### src/rtl/pic_pkg.sv
// Shared encodings and constants for the interrupt-acknowledge sequencer.
// The POLL encoding is only reachable when INTA_POLL_EN is defined.
package pic_pkg;

  localparam logic [2:0] IDLE = 3'b000;
  localparam logic [2:0] ACK1 = 3'b001;
  localparam logic [2:0] ACK2 = 3'b010;
  localparam logic [2:0] ACK3 = 3'b011;
  localparam logic [2:0] POLL = 3'b100;

  localparam logic [7:0] CALL_OPCODE    = 8'hCD;
  localparam logic [2:0] SPURIOUS_LEVEL = 3'd7;

  // Second INTA byte: 8086 vector, or the low CALL address byte in 8080 mode.
  function automatic logic [7:0] ack2_byte(input logic       is_8086,
                                           input logic       interval_4,
                                           input logic [2:0] addr_a7_a5,
                                           input logic [2:0] level,
                                           input logic [7:0] icw2);
    if (is_8086)
      return {icw2[7:3], level};
    else if (interval_4)
      return {addr_a7_a5, level, 2'b00};
    else
      return {addr_a7_a5[2:1], level, 3'b000};
  endfunction

endpackage

### src/rtl/inta_sequencer_strobe_edge_detect.sv
// Falling/rising edge detector for an already-synchronised active-low strobe.
module strobe_edge_detect (
  input  logic clk,
  input  logic reset_n,
  input  logic strobe_n,
  output logic fall,
  output logic rise
);

  logic prev;

  always_ff @(posedge clk) begin
    if (!reset_n) prev <= 1'b1;
    else          prev <= strobe_n;
  end

  assign fall = prev & ~strobe_n;
  assign rise = ~prev & strobe_n;

endmodule

### src/rtl/inta_sequencer.sv
// 8259A interrupt-acknowledge sequencer (8080/85 three-pulse, 8086 two-pulse).
// Optional poll read path enabled by defining INTA_POLL_EN.
//
// state | meaning
// IDLE  | no acknowledge in progress
// ACK1  | first INTA seen, level captured
// ACK2  | second INTA (8086 vector / 8080 low address byte)
// ACK3  | third INTA, 8080 only (high address byte)
// POLL  | poll read in progress (INTA_POLL_EN only)
module inta_sequencer
  import pic_pkg::*;
(
  input  logic       clk,
  input  logic       reset_n,
  input  logic       inta_n,
  input  logic       mode_8086,
  input  logic       interval_4,
  input  logic [2:0] addr_a7_a5,
  input  logic [7:0] icw2,
  input  logic       int_pending,
  input  logic [2:0] highest_level,
  input  logic       cascade_output_ack_2_3,
  output logic [2:0] control_state,
  output logic       latch_in_service,
  output logic [2:0] acked_level,
  output logic       irr_freeze,
  output logic       end_of_acknowledge,
  output logic [7:0] data_out,
  output logic       data_out_en
`ifdef INTA_POLL_EN
  ,
  input  logic       poll_cmd,
  input  logic       rd_n
`endif
);

  logic       inta_fall, inta_rise;
  logic [2:0] state_q, state_d;
  logic       mode_q, mode_d;
  logic [2:0] level_q, level_d;
  logic       lis_q, lis_d;
  logic       freeze_q, freeze_d;
  logic       eoa_q, eoa_d;
  logic [7:0] dout_q, dout_d;
  logic       den_q, den_d;
  logic       end_seq;

  strobe_edge_detect u_inta_edge (
    .clk      (clk),
    .reset_n  (reset_n),
    .strobe_n (inta_n),
    .fall     (inta_fall),
    .rise     (inta_rise)
  );

`ifdef INTA_POLL_EN
  logic rd_fall, rd_rise;
  logic armed_q, armed_d;

  strobe_edge_detect u_rd_edge (
    .clk      (clk),
    .reset_n  (reset_n),
    .strobe_n (rd_n),
    .fall     (rd_fall),
    .rise     (rd_rise)
  );

  always_ff @(posedge clk) begin
    if (!reset_n) armed_q <= 1'b0;
    else          armed_q <= armed_d;
  end
`endif

  always_ff @(posedge clk) begin
    if (!reset_n) begin
      state_q  <= IDLE;
      mode_q   <= 1'b0;
      level_q  <= 3'd0;
      lis_q    <= 1'b0;
      freeze_q <= 1'b0;
      eoa_q    <= 1'b0;
      dout_q   <= 8'h00;
      den_q    <= 1'b0;
    end else begin
      state_q  <= state_d;
      mode_q   <= mode_d;
      level_q  <= level_d;
      lis_q    <= lis_d;
      freeze_q <= freeze_d;
      eoa_q    <= eoa_d;
      dout_q   <= dout_d;
      den_q    <= den_d;
    end
  end

  // Final state is ACK2 in 8086 mode and ACK3 in 8080 mode; mode_q is frozen at ACK1.
  always_comb begin
    state_d = state_q;
    case (state_q)
      IDLE: begin
        if (inta_fall) state_d = ACK1;
`ifdef INTA_POLL_EN
        else if (armed_q && rd_fall) state_d = POLL;
`endif
      end
      ACK1: if (inta_fall) state_d = ACK2;
      ACK2: begin
        if (!mode_q && inta_fall)     state_d = ACK3;
        else if (mode_q && inta_rise) state_d = IDLE;
      end
      ACK3: if (inta_rise) state_d = IDLE;
`ifdef INTA_POLL_EN
      POLL: if (rd_rise) state_d = IDLE;
`endif
      default: state_d = IDLE;
    endcase
  end

  assign end_seq = (state_q != IDLE) && (state_d == IDLE);

  always_comb begin
    mode_d   = mode_q;
    level_d  = level_q;
    lis_d    = 1'b0;
    freeze_d = freeze_q;
    eoa_d    = 1'b0;
    dout_d   = dout_q;
    den_d    = den_q;
`ifdef INTA_POLL_EN
    armed_d  = armed_q;
    if (state_q == IDLE && state_d == IDLE && poll_cmd) armed_d = 1'b1;
    if (state_d == ACK1 || state_d == POLL) armed_d = 1'b0;
`endif
    if (state_q == IDLE && state_d == ACK1) begin
      mode_d   = mode_8086;
      level_d  = int_pending ? highest_level : SPURIOUS_LEVEL;
      lis_d    = int_pending;
      freeze_d = 1'b1;
      dout_d   = mode_8086 ? 8'h00 : CALL_OPCODE;
      den_d    = ~mode_8086;
    end else if (state_q == ACK1 && state_d == ACK2) begin
      dout_d = ack2_byte(mode_q, interval_4, addr_a7_a5, level_q, icw2);
      den_d  = cascade_output_ack_2_3;
    end else if (state_q == ACK2 && state_d == ACK3) begin
      dout_d = icw2;
      den_d  = cascade_output_ack_2_3;
`ifdef INTA_POLL_EN
    end else if (state_q == IDLE && state_d == POLL) begin
      level_d  = highest_level;
      lis_d    = int_pending;
      freeze_d = 1'b1;
      dout_d   = {int_pending, 4'b0000, highest_level};
      den_d    = 1'b1;
`endif
    end else if (end_seq) begin
      freeze_d = 1'b0;
      eoa_d    = 1'b1;
      den_d    = 1'b0;
    end else if (inta_rise) begin
      den_d = 1'b0;
    end
  end

  assign control_state      = state_q;
  assign latch_in_service   = lis_q;
  assign acked_level        = level_q;
  assign irr_freeze         = freeze_q;
  assign end_of_acknowledge = eoa_q;
  assign data_out           = dout_q;
  assign data_out_en        = den_q;

endmodule

### config.mk
export PLATFORM = asap7
export DESIGN_NAME = inta_sequencer
export DESIGN_NICKNAME = d
export VERILOG_FILES = /design/src/rtl/pic_pkg.sv /design/src/rtl/inta_sequencer_strobe_edge_detect.sv /design/src/rtl/inta_sequencer.sv
export SDC_FILE = /design/constraint.sdc
export NUM_CORES = 1
export LEC_CHECK = 0
export BUFFER_PORTS_ARGS = -buffer_cell BUFx2_ASAP7_75t_R
export CAP_MARGIN = 20
export CORE_MARGIN = 2
export CORE_UTILIZATION = 29
export CORNER = WC
export CTS_CLUSTER_DIAMETER = 30
export DETAILED_ROUTE_END_ITERATION = 6
export HOLD_SLACK_MARGIN = 10.0
export MAX_ROUTING_LAYER = M5
export PLACE_DENSITY_LB_ADDON = 0.1
export SLEW_MARGIN = 20
export SYNTH_ARGS = -nofsm -noshare
export SYNTH_HDL_FRONTEND = slang
export SYNTH_SLANG_ARGS = --single-unit
### constraint.sdc
# times in ps, capacitances in fF
create_clock -name clk -period 375 [get_ports clk]
set_input_delay 75 -clock clk [delete_from_list [all_inputs] [get_ports clk]]
set_output_delay 75 -clock clk [all_outputs]
set_load 1 [all_outputs]
==> results.md, run 1 <==
- Post-cts sizing count: 0
- R2R depth: 6
- Global-route wire length before repair: 589 um
- Syn_nets: 152
- GPL Wtd Cong: 0.551
- Fmax: around 2.8 GHz
- Post CTS Setup Buffer Count: 0
- Slew Limit Fails: 0
- DRT iter0 DRCs: 29
- Row count: 26
- Post-layout power: 0.000113 W
- Ant. Diodes: 0
- Most instantiated library cell after synthesis: INVx1
- Status: finished clean
- Total grt overflow: 0
- Synth Warn #: 1
- Largest net degree at the start of global routing: 18
- Asr flop ratio synth: 0%
- Worst hold stages: 2
- Setup_tns: 0 ps
- Clk sinks: 19
- Share of cells above drive strength 1: a little under half
- CTS tree: built
- Die area: 127 um2
- Worst Tran Pin Value: 93.5 ps
- Clock latency on the worst-skew pair: between 70 and 80 ps
- Post-synth top cells: INVx1 (20), DFFHQNx1 (19), AO21x1 (10), NAND2x1 (10)
- Cts hold-fix bufs: 0
- Core area: roughly 50 um2
- RR Startpoint: control_state[1]$_SDFF_PN0_
- Cell Count Post-Placement: approximately 220
- Initial Util: between 30% and 40%
- Maximum VDD drop: approximately 1.1 mV
- Syn Inst Count: 131
- Final nets: 190
- Critical Path RT: 445 ps
- Total track usage: 4.86%
- Worst Skew: 7.03 ps
- Synthesized cell area: 15.4 um2
- Area growth syn-to-layout: 26.7%
- Post-detail-place hpwl: approximately 320 um
- Post-route ant nets: 0
- Fin. Hold Viols: 0
- Hold Startpoint: int_pending
- Top post-synthesis cells by area: DFFHQNx1 (36%), AO21x1 (5.7%), INVx1 (5.7%)
- CP startpoint kind: flop
- Finished Layout Cells: 220
- # IOs: 39
- HP Class: input pin to flop
- Leading area contributor after synthesis: DFFHQNx1
- RSZ-0062 raised after global routing: no
- CTS max path bufs: 2
- Root Driver: BUFx2
- Largest register FFs: 8
- Synth unique cells: 27
- I/O Buffers: 37
- CP startpoint: control_state[1]$_SDFF_PN0_
- Routed via count: 1,244
- Period minus WS final: 356 ps
- Final setup viols: 0
- CP Class: flop to flop
- 1st-pass router iterations: 2
- Filler Cell Count: around 300
- Relative slew margins: a little over two thirds
- CP arrival: 426 ps
- Inserted Clock Buffers: 3
- Top_reg_cell synth: DFFHQNx1
- Lkg Pwr: 227 nW
- Routed wire per std cell: 1.75 um
- Max-Cap Viols: 0
- CP endpoint kind: flop
- Crit-path max FO: 7
- Die Wd: between 10 and 15 um
- Area share of the largest cell type after synthesis: 36.1%
- Final wirelength: between 300 and 400 um
- Vias per Instance: 5.65
- Die Span Y: 11.3 um
- Sequential share of the synthesized area: 36.1%
- Pwr Density: around 5800 nW/um2
- Fin crit share: 94.8%
- CTS H-tree lvls: 1
- Number of global-route vias before repair: 1,204
- Clock transition at the registers of the reported paths: 54 ps
- Drt drc: 0
- Post-Syn Area per Cell: 0.117 um2
- Flops & latches, synth: 19
## cells by family after synthesis
family	count (synthesis)	synth area share, %
simple gates	41	24.7
compound gates	36	26.1
buf+inv	34	12.9
flops	19	36.1
other cells	1	0.285
## report_power, final
| part | internal (W) | total [W] | switching, W |
|---|---|---|---|
| clock network | 0.00000847 | 0.0000239 | 0.0000155 |
| logic | 0.0000175 | 0.0000335 | 0.0000159 |
| registers | 0.0000526 | 0.0000553 | 0.00000262 |
| total | 0.0000786 | 0.000113 | 0.0000339 |
## stage by stage
step / setup slack [ps] / area (um2) / utilization (%) / hold WS (ps)
2_1_floorplan: 1.84 / 15.4 / - / 89.4
3_3_place_gp: 22.1 / 19.2 / 38.0 / 94.5
3_5_place_dp: 21.1 / 19.2 / 38.0 / 95.9
4_1_cts: 15.9 / 19.5 / 38.6 / 36.1
5_1_grt: 1.12 / 19.5 / 38.6 / 35.6
6_report: 19.4 / 19.5 / 38.6 / 38.4
## routing by layer
| layer | up-vias | wire (um) | track usage, % |
|---|---|---|---|
| M1 | 512 | - | - |
| M2 | 635 | 138 | 7.32 |
| M3 | 69 | 167 | 6.81 |
| M4 | 28 | 34 | 1.73 |
| M5 | 0 | 45 | 2.57 |
| M6 | 0 | 0 | - |
| M7 | - | 0 | - |
## final cells by class
| class | instances | area, um2 | share of cell area, % |
|---|---|---|---|
| Timing Repair Buffer | 45 | 3.28 | 16.9 |
| Sequential cell | 19 | 5.54 | 28.5 |
| Inverter | 22 | 0.991 | 5.09 |
| Tap cell | 52 | 1.52 | 7.79 |
| Multi-Input combinational cell | 77 | 7.80 | 40.1 |
| Clock buffer | 4 | 0.292 | 1.50 |
| Tie cell | 1 | 0.0437 | 0.225 |
## worst max-delay path, cell delays in order, from the launching register on
cell      delay (ps)
DFFHQNx1         119
INVx2             36
OR3x2             60
BUFx2             39
NAND2x1           22
OAI21x1           17
AO222x2           63
## placed cells by master, fill, tap and decap left out, drive strengths merged
cell type,netlist,final
AND2,6,6
AND3,6,6
AND4,3,3
AND5,2,2
AO21,10,10
AO22,3,3
AO222,2,2
AO32,3,3
AOI21,2,2
AOI211,1,1
BUF,12,49
DFFHQN,19,19
INV,22,22
NAND2,10,10
NOR2,4,4
OA21,8,8
OA211,6,6
OAI21,1,1
OR2,4,4
OR3,6,6
TIELO,1,1
## worst paths after layout
| path | end | slack, ps |
|---|---|---|
| max reg2reg | data_out[2]$_SDFFE_PN0P_ | 19 |
| max | data_out[2]$_SDFFE_PN0P_ | 19 |
| min reg2reg | data_out[5]$_SDFFE_PN0P_ | 96 |
| min | latch_in_service$_SDFF_PN0_ | 38 |
Note: power is estimated with default switching activity, not from simulation.
==> run 2: changes to the inputs <==
==> constraint.sdc (replaced) <==
# times in ps, capacitances in fF
create_clock -name clk -period 455 [get_ports clk]
set_input_delay 91 -clock clk [delete_from_list [all_inputs] [get_ports clk]]
set_output_delay 91 -clock clk [all_outputs]
set_load 1 [all_outputs]
==> run 2 against run 1 <==
  * Clock skew fell by 0.87 ps
  * Fmax is 6.9% lower
  * Highest routed layer unchanged
  * Critical path depth fell by 1
  * Worst setup slack better by 53 ps
  * Sequential share of layout area increased by 0.65 points
  * Register-to-register slack improved by 53 ps
  * Sequential power decreased by 17%
  * Die area is the same
==> results.md, run 2 (synthesis results as in run 1) <==
- Status: finished clean
- Dpl ws: 59.1 ps
- Clk sinks: 19
- Post-cts sizing count: 0
- Worst hold slack: 53.6 ps
- Slowest stage delay, CP: 119 ps
- Crit path max-delay family: simple AND/OR/NAND/NOR gates
- Final setup slack of the worst path: 72.9 ps
- Ant. Diodes: 0
- CP startpoint kind: flop
- Final setup viols: 0
- Most frequent cells in the layout: BUFx2 (43), INVx1 (20), DFFHQNx1 (19)
- Lkg Pwr: 220 nW
- Die Wd: about 11 um
- Initial Util: 30.5%
- Relative slew margins: 68.8%
- Fin. Hold Viols: 0
- Row count: 26
- Crit-path max FO: 9
- Total track usage: 4.75%
- Post-detail-place hpwl: between 300 and 400 um
- Share of cells above drive strength 1: ~45%
- Final nets: between 150 and 200
- Post-route ant nets: 0
- Fin crit share: roughly 84%
- Period minus WS final: 382 ps
- Wire length on M3: 159 um
- CTS H-tree lvls: 1
- Clock latency on the worst-skew pair: between 60 and 70 ps
- Vias per Instance: 5.71
- Final wirelength: 379 um
- Maximum VDD drop: 0.835 mV
- Core area: 50.4 um2
- FF-to-FF setup slack: about 73 ps
- Global-route wire length before repair: between 500 and 600 um
- 1st-pass router iterations: 2
- CP max-delay cell: DFFHQNx1
- Setup_tns: 0 ps
- Die Span Y: 11.3 um
- Routed M2 length: 138 um
- I/O Buffers: 37
- Routed wire per std cell: 1.77 um
- Area growth syn-to-layout: 23.8%
- HP Class: input pin to flop
- Largest register FFs: 8
- Dpl cell area: 18.7 um2
- CP Buf/Inv Count: 0
- Post CTS Setup Buffer Count: 0
- Cts hold-fix bufs: 0
- Drt drc: 0
- RSZ-0062 raised after global routing: no
- Filler Cell Count: 286
- Worst Tran Pin Value: 99.9 ps
- Routed via count: between 1,000 and 1,500
- Critical path, cell by cell: NOR2x1, AND4x1, OA211x2, AO21x1, AO32x1
- CP endpoint kind: flop
- Most common cell after layout, fill and taps aside: BUFx2
- GPL Wtd Cong: approximately 0.55
- Fmax: about 2.6 GHz
- CP arrival: 432 ps
- CTS max path bufs: 2
- Die area: approximately 130 um2
- # IOs: 39
- Fin area: 19.0 um2
- Max-Cap Viols: 0
- Largest net degree at the start of global routing: 18
- Inserted Clock Buffers: 3
- Pwr Density: 4830 nW/um2
- Total grt overflow: 0
- Worst Skew: between 6 and 7 ps
- CTS tree: built
- Number of global-route vias before repair: around 1,200
- CP Class: flop to flop
- Root Driver: BUFx2
- Critical Path RT: between 500 and 600 ps
- Slew Limit Fails: 0
- Clock transition at the registers of the reported paths: between 50 and 60 ps
- DR WL M4: between 20 and 30 um
- DRT iter0 DRCs: 24
-- run 2: stage by stage --
stage / instances / power [W] / util, %
after floorplan: 131 / 0.0000677 / -
after global routing: 214 / 0.0000952 / 37.7
final: 214 / 0.0000919 / 37.7
after global placement: 210 / 0.0000744 / 37.2
after CTS: 214 / 0.0000927 / 37.7
after detailed placement: 210 / 0.0000743 / 37.2
-- run 2: power breakdown --
group	total [W]	internal (W)	switching [W]
registers	0.0000459	0.0000434	0.00000247
logic	0.0000265	0.0000137	0.0000126
clock network	0.0000195	0.00000698	0.0000125
total	0.0000919	0.0000641	0.0000276
-- run 2: layer usage --
layer  global-route usage (%)  part of all wire (%)
M2                       7.11                    36
M6                          -                     0
M3                       6.40                    42
M7                          -                     0
M5                       3.07                    13
M4                       1.54                   7.7
-- run 2: area by class of cell --
| cell class | instances | area (um2) | area share, % |
|---|---|---|---|
| multi-input combinational | 77 | 7.80 | 41.0 |
| sequential | 19 | 5.54 | 29.1 |
| timing repair buffer | 39 | 2.84 | 14.9 |
| tap | 52 | 1.52 | 7.97 |
| inverter | 22 | 0.991 | 5.21 |
| clock buffer | 4 | 0.292 | 1.53 |
| tie | 1 | 0.0437 | 0.230 |
-- run 2: final timing paths --
path | startpoint | to | depth (start not counted)
worst max-delay path | u_inta_edge.prev$_SDFF_PN1_ | data_out[4]$_SDFFE_PN0P_ | 5
worst min-delay path | int_pending | latch_in_service$_SDFF_PN0_ | 2
worst max register to register | u_inta_edge.prev$_SDFF_PN1_ | data_out[4]$_SDFFE_PN0P_ | 5
worst min register to register | data_out[5]$_SDFFE_PN0P_ | data_out[5]$_SDFFE_PN0P_ | 2
-- run 2: worst reg2reg max path, stage by stage (launching register included) --
cell      delay [ps]
DFFHQNx1         119
NOR2x1            61
AND4x1            77
OA211x2           50
AO21x1            23
AO32x1            34
==> run 3: changes to the inputs <==
==> constraint.sdc (replaced) <==
# times in ps, capacitances in fF
create_clock -name clk -period 370 [get_ports clk]
set_input_delay 74 -clock clk [delete_from_list [all_inputs] [get_ports clk]]
set_output_delay 74 -clock clk [all_outputs]
set_load 1 [all_outputs]
==> run 3 against run 2 <==
  * Critical path depth up 1
  * Critical path type unchanged
  * Combinational power is 29% higher
  * Utilization is 1.3 points higher
  * Total power rose by 32%
==> results.md, run 3 (synthesis results as in run 1) <==
- Ant. Diodes: 0
- Share of cells above drive strength 1: 47.6%
- Total grt overflow: 0
- Fin. Hold Viols: 0
- Worst Skew: between 4 and 5 ps
- Post-cts sizing count: 0
- Setup_tns: 0 ps
- Final nets: between 150 and 200
- Routed via count: 1,203
- Worst Tran Pin Value: 93.7 ps
- CP Class: flop to flop
- Cts hold-fix bufs: 0
- Vias per Instance: 5.47
- Inserted Clock Buffers: 3
- Fin crit share: 97.8%
- 1st-pass router iterations: 4
- Max-Cap Viols: 0
- Lkg Pwr: 231 nW
- Clock transition at the registers of the reported paths: roughly 52 ps
- Global-route wire length before repair: 603 um
- DRT iter0 DRCs: 16
- Largest register FFs: 8
- GPL Wtd Cong: between 0.5 and 0.6
- Pwr Density: 6160 nW/um2
- Number of global-route vias before repair: 1,250
- Relative slew margins: 70.7%
- Row count: 26
- HP Class: input pin to flop
- Clock latency on the worst-skew pair: 69 ps
- Clk sinks: 19
- Crit-path max FO: 4
- Most common cell after layout, fill and taps aside: BUFx2
- Maximum VDD drop: 1.14 mV
- Initial Util: 30.5%
- Fin area: roughly 20 um2
- Core area: 50.4 um2
- Root Driver: BUFx2
- Total track usage: ~4.9%
- Routed wire per std cell: 1.74 um
- CP startpoint kind: flop
- Dpl cell area: 19.2 um2
- Most frequent cells in the layout: BUFx2 (47), INVx1 (20), DFFHQNx1 (19)
- Die Wd: 11.3 um
- # IOs: 39
- CTS H-tree lvls: 1
- Final wirelength: approximately 380 um
- Post CTS Setup Buffer Count: 0
- Final setup viols: 0
- Die area: 127 um2
- RSZ-0062 raised after global routing: no
- I/O Buffers: 37
- CP endpoint kind: flop
- Drt drc: 0
- Largest net degree at the start of global routing: 18
- Post-detail-place hpwl: approximately 320 um
- CP arrival: 432 ps
- Status: finished clean
- Die Span Y: 11.3 um
- Slew Limit Fails: 0
- Period minus WS final: 362 ps
- Post-route ant nets: 0
- Fmax: around 2.8 GHz
- Area growth syn-to-layout: 28.0%
- Area of the multi-input gates: between 7 and 8 um2
- CTS max path bufs: 2
- Register area: 5.54 um2
- Worst hold slack: 38.6 ps
- Filler Cell Count: 286
- CTS tree: built
- Critical Path RT: 440 ps
[run 3: per-layer routing]
layer	wire, um	GRT usage (%)	vias up
M1	-	-	512
M2	149	7.82	605
M3	163	6.74	58
M4	28	1.57	28
M5	42	2.61	0
M6	0	-	0
M7	0	-	-
[run 3: layout make-up]
class / instances / area share, %
multi-input cells: 77 / 40.0
inverters: 22 / 5.04
well taps: 52 / 7.71
flip-flops and latches: 19 / 28.2
repair buffers: 45 / 16.8
tie cells: 1 / 0.222
clock buffers: 4 / 2.15
[run 3: worst max-delay path: stages (launching register included)]
cell,delay (ps)
DFFHQNx1,116
OR2x2,52
OR3x2,53
BUFx2,39
NAND2x1,23
OAI21x1,17
AO222x2,63
[run 3: stage by stage]
stage | instances | total power (W) | utilization [%] | setup WS, ps
after floorplan | 131 | 0.0000834 | - | -2.18
after global placement | 216 | 0.0000927 | 38.2 | 14.9
after detailed placement | 216 | 0.0000927 | 38.2 | 11.6
after CTS | 220 | 0.000122 | 39.0 | 5.20
after global routing | 220 | 0.000125 | 39.0 | 0.591
final | 220 | 0.000121 | 39.0 | 8.04
[run 3: final timing paths]
kind,to,cells past startpoint,slack (ps),from
setup / recovery,data_out[2]$_SDFFE_PN0P_,6,8,u_inta_edge.prev$_SDFF_PN1_
hold reg to reg,data_out[5]$_SDFFE_PN0P_,2,97,data_out[5]$_SDFFE_PN0P_
hold / removal,latch_in_service$_SDFF_PN0_,2,39,int_pending
setup reg to reg,data_out[2]$_SDFFE_PN0P_,6,8,u_inta_edge.prev$_SDFF_PN1_
[run 3: where the power goes]
part | switching (W) | internal (W) | total [W]
logic | 0.0000160 | 0.0000179 | 0.0000341
clock network | 0.0000155 | 0.0000154 | 0.0000309
registers | 0.00000281 | 0.0000533 | 0.0000562
